`config.mk`:
```
export PLATFORM = asap7
export DESIGN_NAME = stage_controller_flat
export DESIGN_NICKNAME = d
export VERILOG_FILES = /design/src/rtl/stage_controller_pkg.sv /design/src/rtl/stage_controller_if.sv /design/src/rtl/stage_controller_step_pulse.sv /design/src/rtl/stage_controller.sv /design/src/flat_wrapper.sv
export SDC_FILE = /design/constraint.sdc
export NUM_CORES = 1
export LEC_CHECK = 0
export BUFFER_PORTS_ARGS = -buffer_cell BUFx2_ASAP7_75t_R
export CAP_MARGIN = 5
export CORE_ASPECT_RATIO = 0.8
export CORE_MARGIN = 1.2
export CORE_UTILIZATION = 45
export CORNER = WC
export DETAILED_ROUTE_END_ITERATION = 7
export PLACE_DENSITY = 0.73
export SETUP_SLACK_MARGIN = 30.0
export SYNTH_ARGS = -nofsm -noshare
export SYNTH_HDL_FRONTEND = slang
export SYNTH_SLANG_ARGS = --single-unit
```
`constraint.sdc`:
```
# times in ps, capacitances in fF
create_clock -name clk -period 665 [get_ports clk]
set_input_delay 33.25 -clock clk [delete_from_list [all_inputs] [get_ports clk]]
set_output_delay 33.25 -clock clk [all_outputs]
set_load 0.5 [all_outputs]
```
`src/rtl/stage_controller_pkg.sv`:
```
// cpu_pkg: shared stage encodings, opcode constants and instruction classes for mycpu
package cpu_pkg;
  typedef enum logic [2:0] {
    STG_IF     = 3'd0,
    STG_ID     = 3'd1,
    STG_EX     = 3'd2,
    STG_MEM    = 3'd3,
    STG_WB     = 3'd4,
    STG_HALTED = 3'd7
  } stage_t;
  typedef enum logic [2:0] {
    CLS_ALU,
    CLS_LOAD,
    CLS_STORE,
    CLS_BRANCH,
    CLS_JUMP,
    CLS_HALT
  } cls_t;
  localparam logic [4:0] OP_HALT  = 5'h00;
  localparam logic [4:0] OP_LOAD  = 5'h02;
  localparam logic [4:0] OP_STORE = 5'h03;
  localparam logic [4:0] OP_JUMP  = 5'h10;
  // branches occupy 0C..0F, i.e. op[4:2] == 3'b011
  function automatic cls_t op_class(input logic [4:0] op);
    return op == OP_HALT ? CLS_HALT :
           op == OP_LOAD ? CLS_LOAD :
           op == OP_STORE ? CLS_STORE :
           op[4:2] == 3'b011 ? CLS_BRANCH :
           op == OP_JUMP ? CLS_JUMP : CLS_ALU;
  endfunction
endpackage

```
`src/rtl/stage_controller_if.sv`:
```
// stage_controller_if: control inputs and stage/strobe outputs of the sequencer
// master drives isAuto/nextStage/opcode/branchTaken; slave (the sequencer) drives the rest
interface stage_controller_if #(parameter int OP_W = 5, parameter int CNT_W = 16);
  logic             isAuto;
  logic             nextStage;
  logic [OP_W-1:0]  opcode;
  logic             branchTaken;
  logic [2:0]       stage;
  logic             irWrite;
  logic             pcWrite;
  logic             pcSrcBranch;
  logic             memRead;
  logic             memWrite;
  logic             regWrite;
  logic             instDone;
  logic [CNT_W-1:0] instCount;
  modport master (
    output isAuto, nextStage, opcode, branchTaken,
    input  stage, irWrite, pcWrite, pcSrcBranch, memRead, memWrite, regWrite, instDone, instCount
  );
  modport slave (
    input  isAuto, nextStage, opcode, branchTaken,
    output stage, irWrite, pcWrite, pcSrcBranch, memRead, memWrite, regWrite, instDone, instCount
  );
endinterface

```
`src/rtl/stage_controller_step_pulse.sv`:
```
// step_pulse: synchronise, debounce and edge-detect a push-button into one clock pulse
// clk/rst: clock, async active-high reset; clr: discard any pending press
// din: raw button; pulse: single-cycle step request
module step_pulse #(parameter int DEBOUNCE_CYCLES = 4) (
  input  logic clk,
  input  logic rst,
  input  logic clr,
  input  logic din,
  output logic pulse
);
  localparam int CW = $clog2(DEBOUNCE_CYCLES + 1);
  logic s1, s2, armed;
  logic [CW-1:0] cnt;
  always_ff @(posedge clk or posedge rst) begin
    if (rst) begin
      s1 <= 1'b0;
      s2 <= 1'b0;
      armed <= 1'b0;
      cnt <= '0;
      pulse <= 1'b0;
    end else begin
      s1 <= din;
      s2 <= s1;
      pulse <= 1'b0;
      // armed drops after a pulse (or while cleared) so a held button steps once
      if (clr) begin
        cnt <= '0;
        armed <= 1'b0;
      end else if (!s2) begin
        cnt <= '0;
        armed <= 1'b1;
      end else if (armed) begin
        if (cnt == CW'(DEBOUNCE_CYCLES - 1)) begin
          pulse <= 1'b1;
          armed <= 1'b0;
          cnt <= '0;
        end else begin
          cnt <= cnt + 1'b1;
        end
      end
    end
  end
endmodule

```
`src/rtl/stage_controller.sv`:
```
// stage_controller: multicycle IF/ID/EX/MEM/WB sequencer with write strobes and retire counter
// clk/rst: clock, async active-high reset; bus: stage_controller_if.slave
// (isAuto/nextStage/opcode/branchTaken in; stage, strobes and instCount out)
module stage_controller
  import cpu_pkg::*;
#(
  parameter int OP_W            = 5,
  parameter int DEBOUNCE_CYCLES = 4,
  parameter int CNT_W           = 16
) (
  input  logic clk,
  input  logic rst,
  stage_controller_if.slave bus
);
  logic press, step, last, br;
  logic ir, pcw, pcs, mr, mw, rw, dn;
  logic [OP_W-1:0] op;
  logic [CNT_W-1:0] cnt;
  cls_t cls;
  stage_t st, nxt;
  step_pulse #(.DEBOUNCE_CYCLES(DEBOUNCE_CYCLES)) u_step (
    .clk   (clk),
    .rst   (rst),
    .clr   (bus.isAuto),
    .din   (bus.nextStage),
    .pulse (press)
  );
  // strobes are combinational, so gate the step with rst to keep them low during reset
  assign step = !rst && (bus.isAuto || press);
  assign op = bus.opcode;
  assign cls = op_class(op[4:0]);
  always_comb begin
    nxt = st;
    ir = 1'b0;
    pcw = 1'b0;
    pcs = 1'b0;
    mr = 1'b0;
    mw = 1'b0;
    rw = 1'b0;
    dn = 1'b0;
    last = cls == CLS_BRANCH || cls == CLS_JUMP;
    br = cls == CLS_JUMP || (cls == CLS_BRANCH && bus.branchTaken);
    case (st)
      STG_IF: begin
        ir = step;
        pcw = step;
        nxt = step ? STG_ID : st;
      end
      STG_ID: begin
        dn = step && cls == CLS_HALT;
        nxt = !step ? st : cls == CLS_HALT ? STG_HALTED : STG_EX;
      end
      STG_EX: begin
        pcw = step && br;
        pcs = step && br;
        dn = step && last;
        nxt = !step ? st : last ? STG_IF :
              (cls == CLS_LOAD || cls == CLS_STORE) ? STG_MEM : STG_WB;
      end
      STG_MEM: begin
        mr = cls == CLS_LOAD;
        mw = step && cls == CLS_STORE;
        dn = mw;
        nxt = !step ? st : cls == CLS_STORE ? STG_IF : STG_WB;
      end
      STG_WB: begin
        rw = step;
        dn = step;
        nxt = step ? STG_IF : st;
      end
      STG_HALTED: nxt = st;
      default: nxt = STG_IF;
    endcase
  end
  always_ff @(posedge clk or posedge rst) begin
    if (rst) begin
      st <= STG_IF;
      cnt <= '0;
    end else begin
      st <= nxt;
      if (dn) cnt <= cnt + 1'b1;
    end
  end
  assign bus.stage = st;
  assign bus.irWrite = ir;
  assign bus.pcWrite = pcw;
  assign bus.pcSrcBranch = pcs;
  assign bus.memRead = mr;
  assign bus.memWrite = mw;
  assign bus.regWrite = rw;
  assign bus.instDone = dn;
  assign bus.instCount = cnt;
endmodule

```
`src/flat_wrapper.sv`:
```
// flat-port wrapper written by rule: the top's interface ports become plain ports
module stage_controller_flat import cpu_pkg::*;
#(
  parameter int OP_W            = 5,
  parameter int DEBOUNCE_CYCLES = 4,
  parameter int CNT_W           = 16
)
  (clk, rst, bus_isAuto, bus_nextStage, bus_opcode, bus_branchTaken, bus_stage, bus_irWrite, bus_pcWrite, bus_pcSrcBranch, bus_memRead, bus_memWrite, bus_regWrite, bus_instDone, bus_instCount);
  stage_controller_if #(.OP_W(OP_W), .CNT_W(CNT_W)) bus_i ();
  input  logic clk;
  input  logic rst;
  input wire logic [$bits(bus_i.isAuto)-1:0] bus_isAuto;
  input wire logic [$bits(bus_i.nextStage)-1:0] bus_nextStage;
  input wire logic [$bits(bus_i.opcode)-1:0] bus_opcode;
  input wire logic [$bits(bus_i.branchTaken)-1:0] bus_branchTaken;
  output wire logic [$bits(bus_i.stage)-1:0] bus_stage;
  output wire logic [$bits(bus_i.irWrite)-1:0] bus_irWrite;
  output wire logic [$bits(bus_i.pcWrite)-1:0] bus_pcWrite;
  output wire logic [$bits(bus_i.pcSrcBranch)-1:0] bus_pcSrcBranch;
  output wire logic [$bits(bus_i.memRead)-1:0] bus_memRead;
  output wire logic [$bits(bus_i.memWrite)-1:0] bus_memWrite;
  output wire logic [$bits(bus_i.regWrite)-1:0] bus_regWrite;
  output wire logic [$bits(bus_i.instDone)-1:0] bus_instDone;
  output wire logic [$bits(bus_i.instCount)-1:0] bus_instCount;
  assign bus_i.isAuto = bus_isAuto;
  assign bus_i.nextStage = bus_nextStage;
  assign bus_i.opcode = bus_opcode;
  assign bus_i.branchTaken = bus_branchTaken;
  assign bus_stage = bus_i.stage;
  assign bus_irWrite = bus_i.irWrite;
  assign bus_pcWrite = bus_i.pcWrite;
  assign bus_pcSrcBranch = bus_i.pcSrcBranch;
  assign bus_memRead = bus_i.memRead;
  assign bus_memWrite = bus_i.memWrite;
  assign bus_regWrite = bus_i.regWrite;
  assign bus_instDone = bus_i.instDone;
  assign bus_instCount = bus_i.instCount;
  stage_controller #(.OP_W(OP_W), .DEBOUNCE_CYCLES(DEBOUNCE_CYCLES), .CNT_W(CNT_W)) u_core (.clk(clk), .rst(rst), .bus(bus_i));
endmodule
```
==> metrics.yaml, run 1 <==
drt:
  wl_um: 367
  vias: 1523
  m4WireLength_um: 29
  viasPerCell: 5.90
  antenna_left: 0
  dr.max_layer_used: "M5"
  wl_per_cell_um: 1.42
  m3WireLength_um: 179
  drt_iter0_markers: 36
  drc: 0
  firstDrtPassIters: 2
  wl_m2_um: 132
pwr:
  powerDensity_mw_per_mm2: 3030
  irDropWorstVdd_v: 0.00130
  p_seq_frac: 0.483
  switching_share: 0.384
  power_w: 0.0000796
  switchingPower_w: 0.0000305
  leakagePower_nw: 280
  clkPwrFrac: 0.190
  p_comb_frac: 0.327
  p_int_w: 0.0000488
floorplanning:
  die_h_um: 8.55
  die_w_um: 10.1
  rows: 22
  initial_core_util: 0.470
  dieArea_sq_um: 86.2
  core_area_sq_um: 45.2
  top_level_ports: 36
sta:
  finalSetupViolations: 0
  max-slew-margin-rel: 0.531
  grt_setup_unrepaired: "no"
  tightest_slew_ps: 150
  period_share: 0.809
  tns_ps: 0
  maxSlewViolCount: 0
  skew_ps: 8.26
  hold_ws_ps: 8.83
  fmax_mhz: 1860
  finalCriticalPeriod_ps: 538
  finalHoldViolations: 0
worst_setup_path:
  critical_path_arrival_ps: 505
  cp-start-kind: "flop"
  rr_worst_depth: 7
  path_class: "flop to output pin"
  cp.required_ps: 632
  crit_end: "bus_instDone"
  r2r-start: "u_core.bus.stage[0]"
  endpoint_kind: "output pin"
  critPathLaunch: "u_core.bus.stage[0]"
  cp_max_fo: 17
  r2r_setup_slack_ps: 140
  timing.rr.end: "u_core.bus.instCount[4]"
synth:
  yosys_warnings: 1
  synth_xor_area_frac: 0.100
  ys_ff_latch: 26
  synth_comb_area_leader: "simple AND/OR/NAND/NOR gates"
  synthAdderAreaFrac: 0
  synth_compound_area_frac: 0.106
  syn_avg_cell_area_sq_um: 0.143
  yosys.cell_types.count: 30
  yosysSeqAreaShare: 0.463
  synth_cells: 149
  synth-simple-area-share: 0.225
  netlist_area_sq_um: 21.3
global_routing:
  grt_max_degree: 18
  globalRoute.totalOverflow: 0
  grt_usage: 0.0534
  grt_pass1_vias: 1379
  grt_pass1_wl_um: 587
finish:
  diodes: 0
  final_nets: 225
  stdcell_area_sq_um: 26.3
  post-route-util: 0.581
  layout-drive-gt1-share: 0.341
  syn_to_final_growth_pct: 23.5
job:
  max-cap-violations: 0
hold_path:
  hold_class: "input pin to asynchronous set/reset pin"
cts:
  cts_max_level: 1
  clk_transition_reported_paths_ps: 69
  clock-sinks: 26
  clk_latency_ps: 75
  cts_tree: "built"
  clock-root-buffer: "BUFx2"
  post_cts_resized: 0
  cts_buffer_depth: 2
  numCtsBuffers: 3
place:
  hpwl_um: 293
  placed_cell_area_sq_um: 25.6
  place.gp.congestion: 0.537
  port_buffers: 35
outcome:
  run_status: "complete, no violations"
[cells in the mapped netlist]
cell type,instances,area [sq um]
AO21x1,9,0.787
OAI21x1,4,0.467
AO221x1,1,0.146
XNOR2x2,9,1.44
TIEHIx1,1,0.0437
XNOR2x1,3,0.525
INVx2,1,0.0583
AO32x1,1,0.117
XOR2x2,1,0.160
OR5x1,3,0.350
BUFx6f,4,0.583
AND2x2,7,0.612
OA21x2,2,0.204
AND5x1,1,0.117
NOR3x1,1,0.160
INVx1,28,1.22
OR4x1,5,0.510
BUFx2,2,0.146
DFFASRHQNx1,26,9.86
OR2x2,3,0.262
OA211x2,2,0.233
NAND2x1,1,0.0875
AND3x1,8,0.700
AND4x1,5,0.510
NOR2x1,5,0.437
AOI21x1,1,0.117
INVx5,1,0.102
OR3x1,12,1.05
INVx4,1,0.0875
AOI211x1,1,0.175
[power by group through the flow]
stage	Clock, W	Combinational (W)	Sequential, W
2_1_floorplan	0	0.0000272	0.0000344
3_3_place_gp	0	0.0000257	0.0000391
3_5_place_dp	0	0.0000259	0.0000392
4_1_cts	0.0000155	0.0000263	0.0000383
5_1_grt	0.0000165	0.0000277	0.0000390
6_report	0.0000151	0.0000261	0.0000385
[worst min path at each step]
stage,start,endpoint,slack (ps)
6_report,rst,u_core.bus.stage[1],9
5_1_grt,rst,u_core.bus.stage[1],9
4_1_cts,rst,u_core.bus.stage[1],10
3_5_place_dp,bus_nextStage,u_core.u_step.s1,40
3_3_place_gp,bus_nextStage,u_core.u_step.s1,40
2_1_floorplan,bus_nextStage,u_core.u_step.s1,14
[critical path: stages, from the launching register on]
cell	delay (ps)
DFFASRHQNx1	158
INVx4	28
AND4x1	53
AO21x1	34
AOI211x1	24
BUFx2	71
INVx1	27
BUFx2	31
[metal layers]
layer / vias up / GRT usage
M3: 80 / 0.107
M4: 28 / 0.0238
M1: 587 / -
M2: 828 / 0.110
M5: 0 / 0.0211
M6: 0 / 0
M7: - / 0
[layout by cell type (no fill, tap or decap), drive strengths merged, types with 4 or more instances in the layout]
master / instances
NOR2: 5
AND3: 8
DFFASRHQN: 26
AND4: 5
OR4: 5
OR3: 12
XNOR2: 12
TIEHI: 26
OAI21: 4
BUF: 45
AO21: 9
INV: 32
AND2: 7
[through the flow]
stage                     cells  setup WS, ps
final                       258           127
after global routing        258          99.8
after CTS                   258           124
after detailed placement    249           156
after global placement      249           159
after floorplan             174           220
[final cells by class]
cell class	instances	area [sq um]
clock inverters	1	0.0729
fillers	259	19.0
repair buffers	42	3.06
clock buffers	3	0.219
multi-input cells	85	9.17
flip-flops and latches	26	9.86
inverters	31	1.47
well taps	44	1.28
tie cells	26	1.14
[sequential cells by signal, summed over array words and instances (netlist names)]
| register | flops |
|---|---|
| u_core.u_step.s1 | 1 |
| u_core.u_step.armed | 1 |
| u_core.u_step.s2 | 1 |
| u_core.u_step.cnt | 3 |
| u_core.bus.instCount | 16 |
| u_core.bus.stage | 3 |
| u_core.u_step.pulse | 1 |
[cells by family (layout without fill, tap and decap cells)]
logic type / count (synthesis) / count (layout)
other: 1 / 26
buffers and inverters: 37 / 77
AND/OR/NAND/NOR: 51 / 51
XOR/XNOR: 13 / 13
flip-flops: 26 / 26
AO/OA/AOI/OAI: 21 / 21
[repair_timing]
action | in CTS | in global routing
setup buffers | 0 | 0
hold buffers | 5 | 0
hold endpoints to repair | 16 | 0
Power figures use the tool's default switching activity.
==> run 2: changes to the inputs <==
--- a/config.mk
+++ b/config.mk
@@ -5,6 +5,7 @@
 export SDC_FILE = /design/constraint.sdc
 export NUM_CORES = 1
 export LEC_CHECK = 0
+export ABC_AREA = 1
 export BUFFER_PORTS_ARGS = -buffer_cell BUFx2_ASAP7_75t_R
 export CAP_MARGIN = 5
 export CORE_ASPECT_RATIO = 0.8
@@ -12,7 +13,7 @@
 export CORE_UTILIZATION = 45
 export CORNER = WC
 export DETAILED_ROUTE_END_ITERATION = 7
-export PLACE_DENSITY = 0.73
+export PLACE_DENSITY = 0.71
 export SETUP_SLACK_MARGIN = 30.0
 export SYNTH_ARGS = -nofsm -noshare
 export SYNTH_HDL_FRONTEND = slang
==> constraint.sdc (replaced) <==
# times in ps, capacitances in fF
create_clock -name clk -period 510 [get_ports clk]
set_input_delay 25.5 -clock clk [delete_from_list [all_inputs] [get_ports clk]]
set_output_delay 25.5 -clock clk [all_outputs]
set_load 0.5 [all_outputs]
==> run 2 against run 1 <==
Final cell count is 32% higher; sequential power is 77% higher; register-to-register slack worse by 85 ps; final area is 31% higher; clock-buffer cell count is 1 higher; synthesized cell count is 40% higher; global-route usage is 0.35 points higher; combinational power grew to 3.9 times the previous value; first-iteration DRC count is 39% lower; non-clock buffer count is 15 higher; largest cell class is now multi-input gates; highest routed layer unchanged.
==> metrics.yaml, run 2 <==
outcome:
  run_status: "complete, no violations"
hold_path:
  hp-start: "bus_isAuto"
  hold_class: "input pin to flop"
worst_setup_path:
  path_class: "flop to output pin"
  r2r-start: "u_core.bus.stage[0]"
  path_delay_family: "simple AND/OR/NAND/NOR gates"
  crit_chain: "BUFx3 -> NAND3x1 -> NOR2x1 -> NAND2x2 -> INVx2 -> AO21x1 -> BUFx2"
  endpoint_kind: "output pin"
  critPathMaxStageDelay_ps: 108  # -49 ps
  critical_path_arrival_ps: 433  # -72 ps
  cp_max_fo: 3  # -14
  cp.required_ps: 485  # -147 ps
  cp-start-kind: "flop"
  cpMaxStageDelayCell: "DFFASRHQNx1"
  crit_buf_inv: 3  # -1
  critPathLaunch: "u_core.bus.stage[0]"
global_routing:
  grt_pass1_wl_um: 796  # +36%
  globalRoute.totalOverflow: 0  # unchanged
  grt_max_degree: 27  # +9
  grt_usage: 0.0569  # +0.00354
  grt_pass1_vias: 1820  # +32%
pwr:
  switchingPower_w: 0.0000818  # +170%
  clkPwrFrac: 0.124  # -0.066
  switching_share: 0.419  # +0.0356
  leakagePower_nw: 352  # +26%
  powerDensity_mw_per_mm2: 5670  # +87%
  p_comb_frac: 0.526  # +0.199
  p_seq_frac: 0.350  # -0.133
  p_int_w: 0.000113  # +130%
  irDropWorstVdd_v: 0.00209  # +60%
floorplanning:
  die_h_um: 9.45  # +10%
  core_area_sq_um: 59.0  # +31%
  rows: 25  # +14%
  die_w_um: 11.2  # +11%
  top_level_ports: 36  # unchanged
  dieArea_sq_um: 106  # +23%
  initial_core_util: 0.473  # +0.00274
synth:
  syn_avg_cell_area_sq_um: 0.134  # -6.4%
  yosysMostFrequentCell: "NOR2x1"
  yosysTopAreaCell: "DFFASRHQNx1"
  synthTopCellsByCount: "NOR2x1, INVx1, DFFASRHQNx1"
  synth_top_cell_area_share: 0.353  # -0.111
  synth_cells: 209  # +40%
  synth_area_leaders: "DFFASRHQNx1, NOR2x1, NAND2x1"
  yosys_warnings: 1  # unchanged
  yosys.cell_types.count: 23  # -23%
  synthArstFlopShare: 1.00  # unchanged
  ys.flop_type: "DFFASRHQNx1"
  ys_ff_latch: 26  # unchanged
  yosysSeqAreaShare: 0.353  # -0.111
  netlist_area_sq_um: 27.9  # +31%
sta:
  tns_ps: 0  # unchanged
  grt_setup_unrepaired: "no"
  finalCriticalPeriod_ps: 458
  skew_ps: 8.07  # -0.191 ps
  fmax_mhz: 2180
  maxSlewViolCount: 0  # unchanged
  tightest_slew_ps: 173  # +22.9 ps
  finalSetupViolations: 0  # unchanged
  max-slew-margin-rel: 0.459  # -0.0716
  layout_setup_ws_ps: 51.6  # -75.4 ps
  finalHoldViolations: 0  # unchanged
  period_share: 0.899
cts:
  cts_max_level: 1  # unchanged
  clock-sinks: 26  # unchanged
  clock-root-buffer: "BUFx2"
  numCtsBuffers: 3  # unchanged
  clk_transition_reported_paths_ps: 70  # about the same
  clk_latency_ps: 75  # about the same
  cts_buffer_depth: 2  # unchanged
  cts_tree: "built"
drt:
  vias: 1958  # +29%
  wl_um: 484  # +32%
  viasPerCell: 5.76  # -2.4%
  drt_iter0_markers: 22  # -39%
  wl_per_cell_um: 1.42  # about the same
  firstDrtPassIters: 3  # +1
  antenna_left: 0  # unchanged
  drc: 0  # unchanged
finish:
  final_nets: 301  # +34%
  diodes: 0  # unchanged
  layout-drive-gt1-share: 0.321  # -0.0204
  syn_to_final_growth_pct: 23.1
  seq_area_sq_um: 9.86  # unchanged
  multi_input_area_sq_um: 15.5  # +69%
  final_common_cell: "BUFx2"
  layout_common_cells: "BUFx2, NOR2x1, INVx1"
  n_fill_cell: 339  # +31%
  largest_reg_flops: 16  # unchanged
place:
  place.gp.congestion: 0.536  # -0.17%
  port_buffers: 35  # unchanged
  hpwl_um: 380  # +30%
  preCtsSetupSlack_ps: 33.9  # -122 ps
job:
  max-cap-violations: 0  # unchanged
run 2: cell count changes after synthesis, moves of 4 or more:
cell,delta
NOR2x1,+28
NAND2x1,+21
AOI21x1,+13
OR3x1,-12
NAND3x1,+11
OAI21x1,+11
XNOR2x2,-9
OR4x1,-5
XOR2x2,+5
AO21x1,-4
run 2: worst register-to-register path: cells and delay by family, from the launching register on:
| family | cells | stage delay [ps] |
|---|---|---|
| buf+inv | 3 | 120 |
| simple gates | 4 | 120 |
| flops | 1 | 102 |
| xor+xnor | 1 | 52 |
| compound gates | 1 | 37 |
run 2: power groups by stage:
stage	sequential, W	clock (W)	combinational [W]
final	0.0000683	0.0000241	0.000103
after global routing	0.0000697	0.0000262	0.000109
after CTS	0.0000685	0.0000247	0.000102
after detailed placement	0.0000752	0	0.0000893
after global placement	0.0000750	0	0.0000890
after floorplan	0.0000674	0	0.0000793
run 2: final timing paths:
check / end / depth (start not counted) / slack, ps
worst max-delay path: bus_pcWrite / 7 / 52
worst min-delay path: u_core.u_step.armed / 4 / 6
worst max register to register: u_core.bus.instCount[0] / 9 / 55
worst min register to register: u_core.u_step.s2 / 1 / 66
max in group asynchronous: u_core.bus.instCount[5] / 3 / 449
min in group asynchronous: u_core.bus.instCount[1] / 3 / 12
run 2: cells by family (layout without fill, tap and decap cells):
family	after synthesis	count (layout)	share of synthesized area
compound gates	41	41	0.165
flops	26	26	0.353
simple gates	95	95	0.352
xor+xnor	6	6	0.0344
buf+inv	40	96	0.0939
other cells	1	26	0.00157
run 2: layer usage:
layer  routed length, um  part of all wire  GRT usage
M2                   203              0.42      0.133
M3                   221              0.46      0.108
M4                    38             0.079     0.0214
M5                    21             0.043     0.0143
M6                     0                 0          0
M7                     0                 0          0
run 2: through the flow:
stage          std cells  power, W  cell area [sq um]  hold slack [ps]  utilization
3_5_place_dp         320  0.000165               32.7             32.4        0.553
2_1_floorplan        234  0.000147               29.0             6.64            -
5_1_grt              340  0.000205               34.4             4.75        0.582
3_3_place_gp         320  0.000164               32.7             32.6        0.553
6_report             340  0.000195               34.4             5.87        0.582
4_1_cts              334  0.000195               33.9             5.11        0.574
run 2: final cells by class:
class / count / share of cell area
Timing Repair Buffer: 57 / 0.128
Inverter: 35 / 0.0483
Tap cell: 50 / 0.0424
Multi-Input combinational cell: 142 / 0.450
Clock buffer: 4 / 0.0114
Sequential cell: 26 / 0.287
Tie cell: 26 / 0.0331
run 2: repair_timing:
action | 4_1_cts | 5_1_grt
hold endpoints to repair | 5 | 0
setup buffers | 6 | 6
gates resized for setup | 0 | 1
setup endpoints to repair | 6 | 3
gates cloned | 0 | 0
hold buffers | 4 | 0
pin swaps | 1 | 1
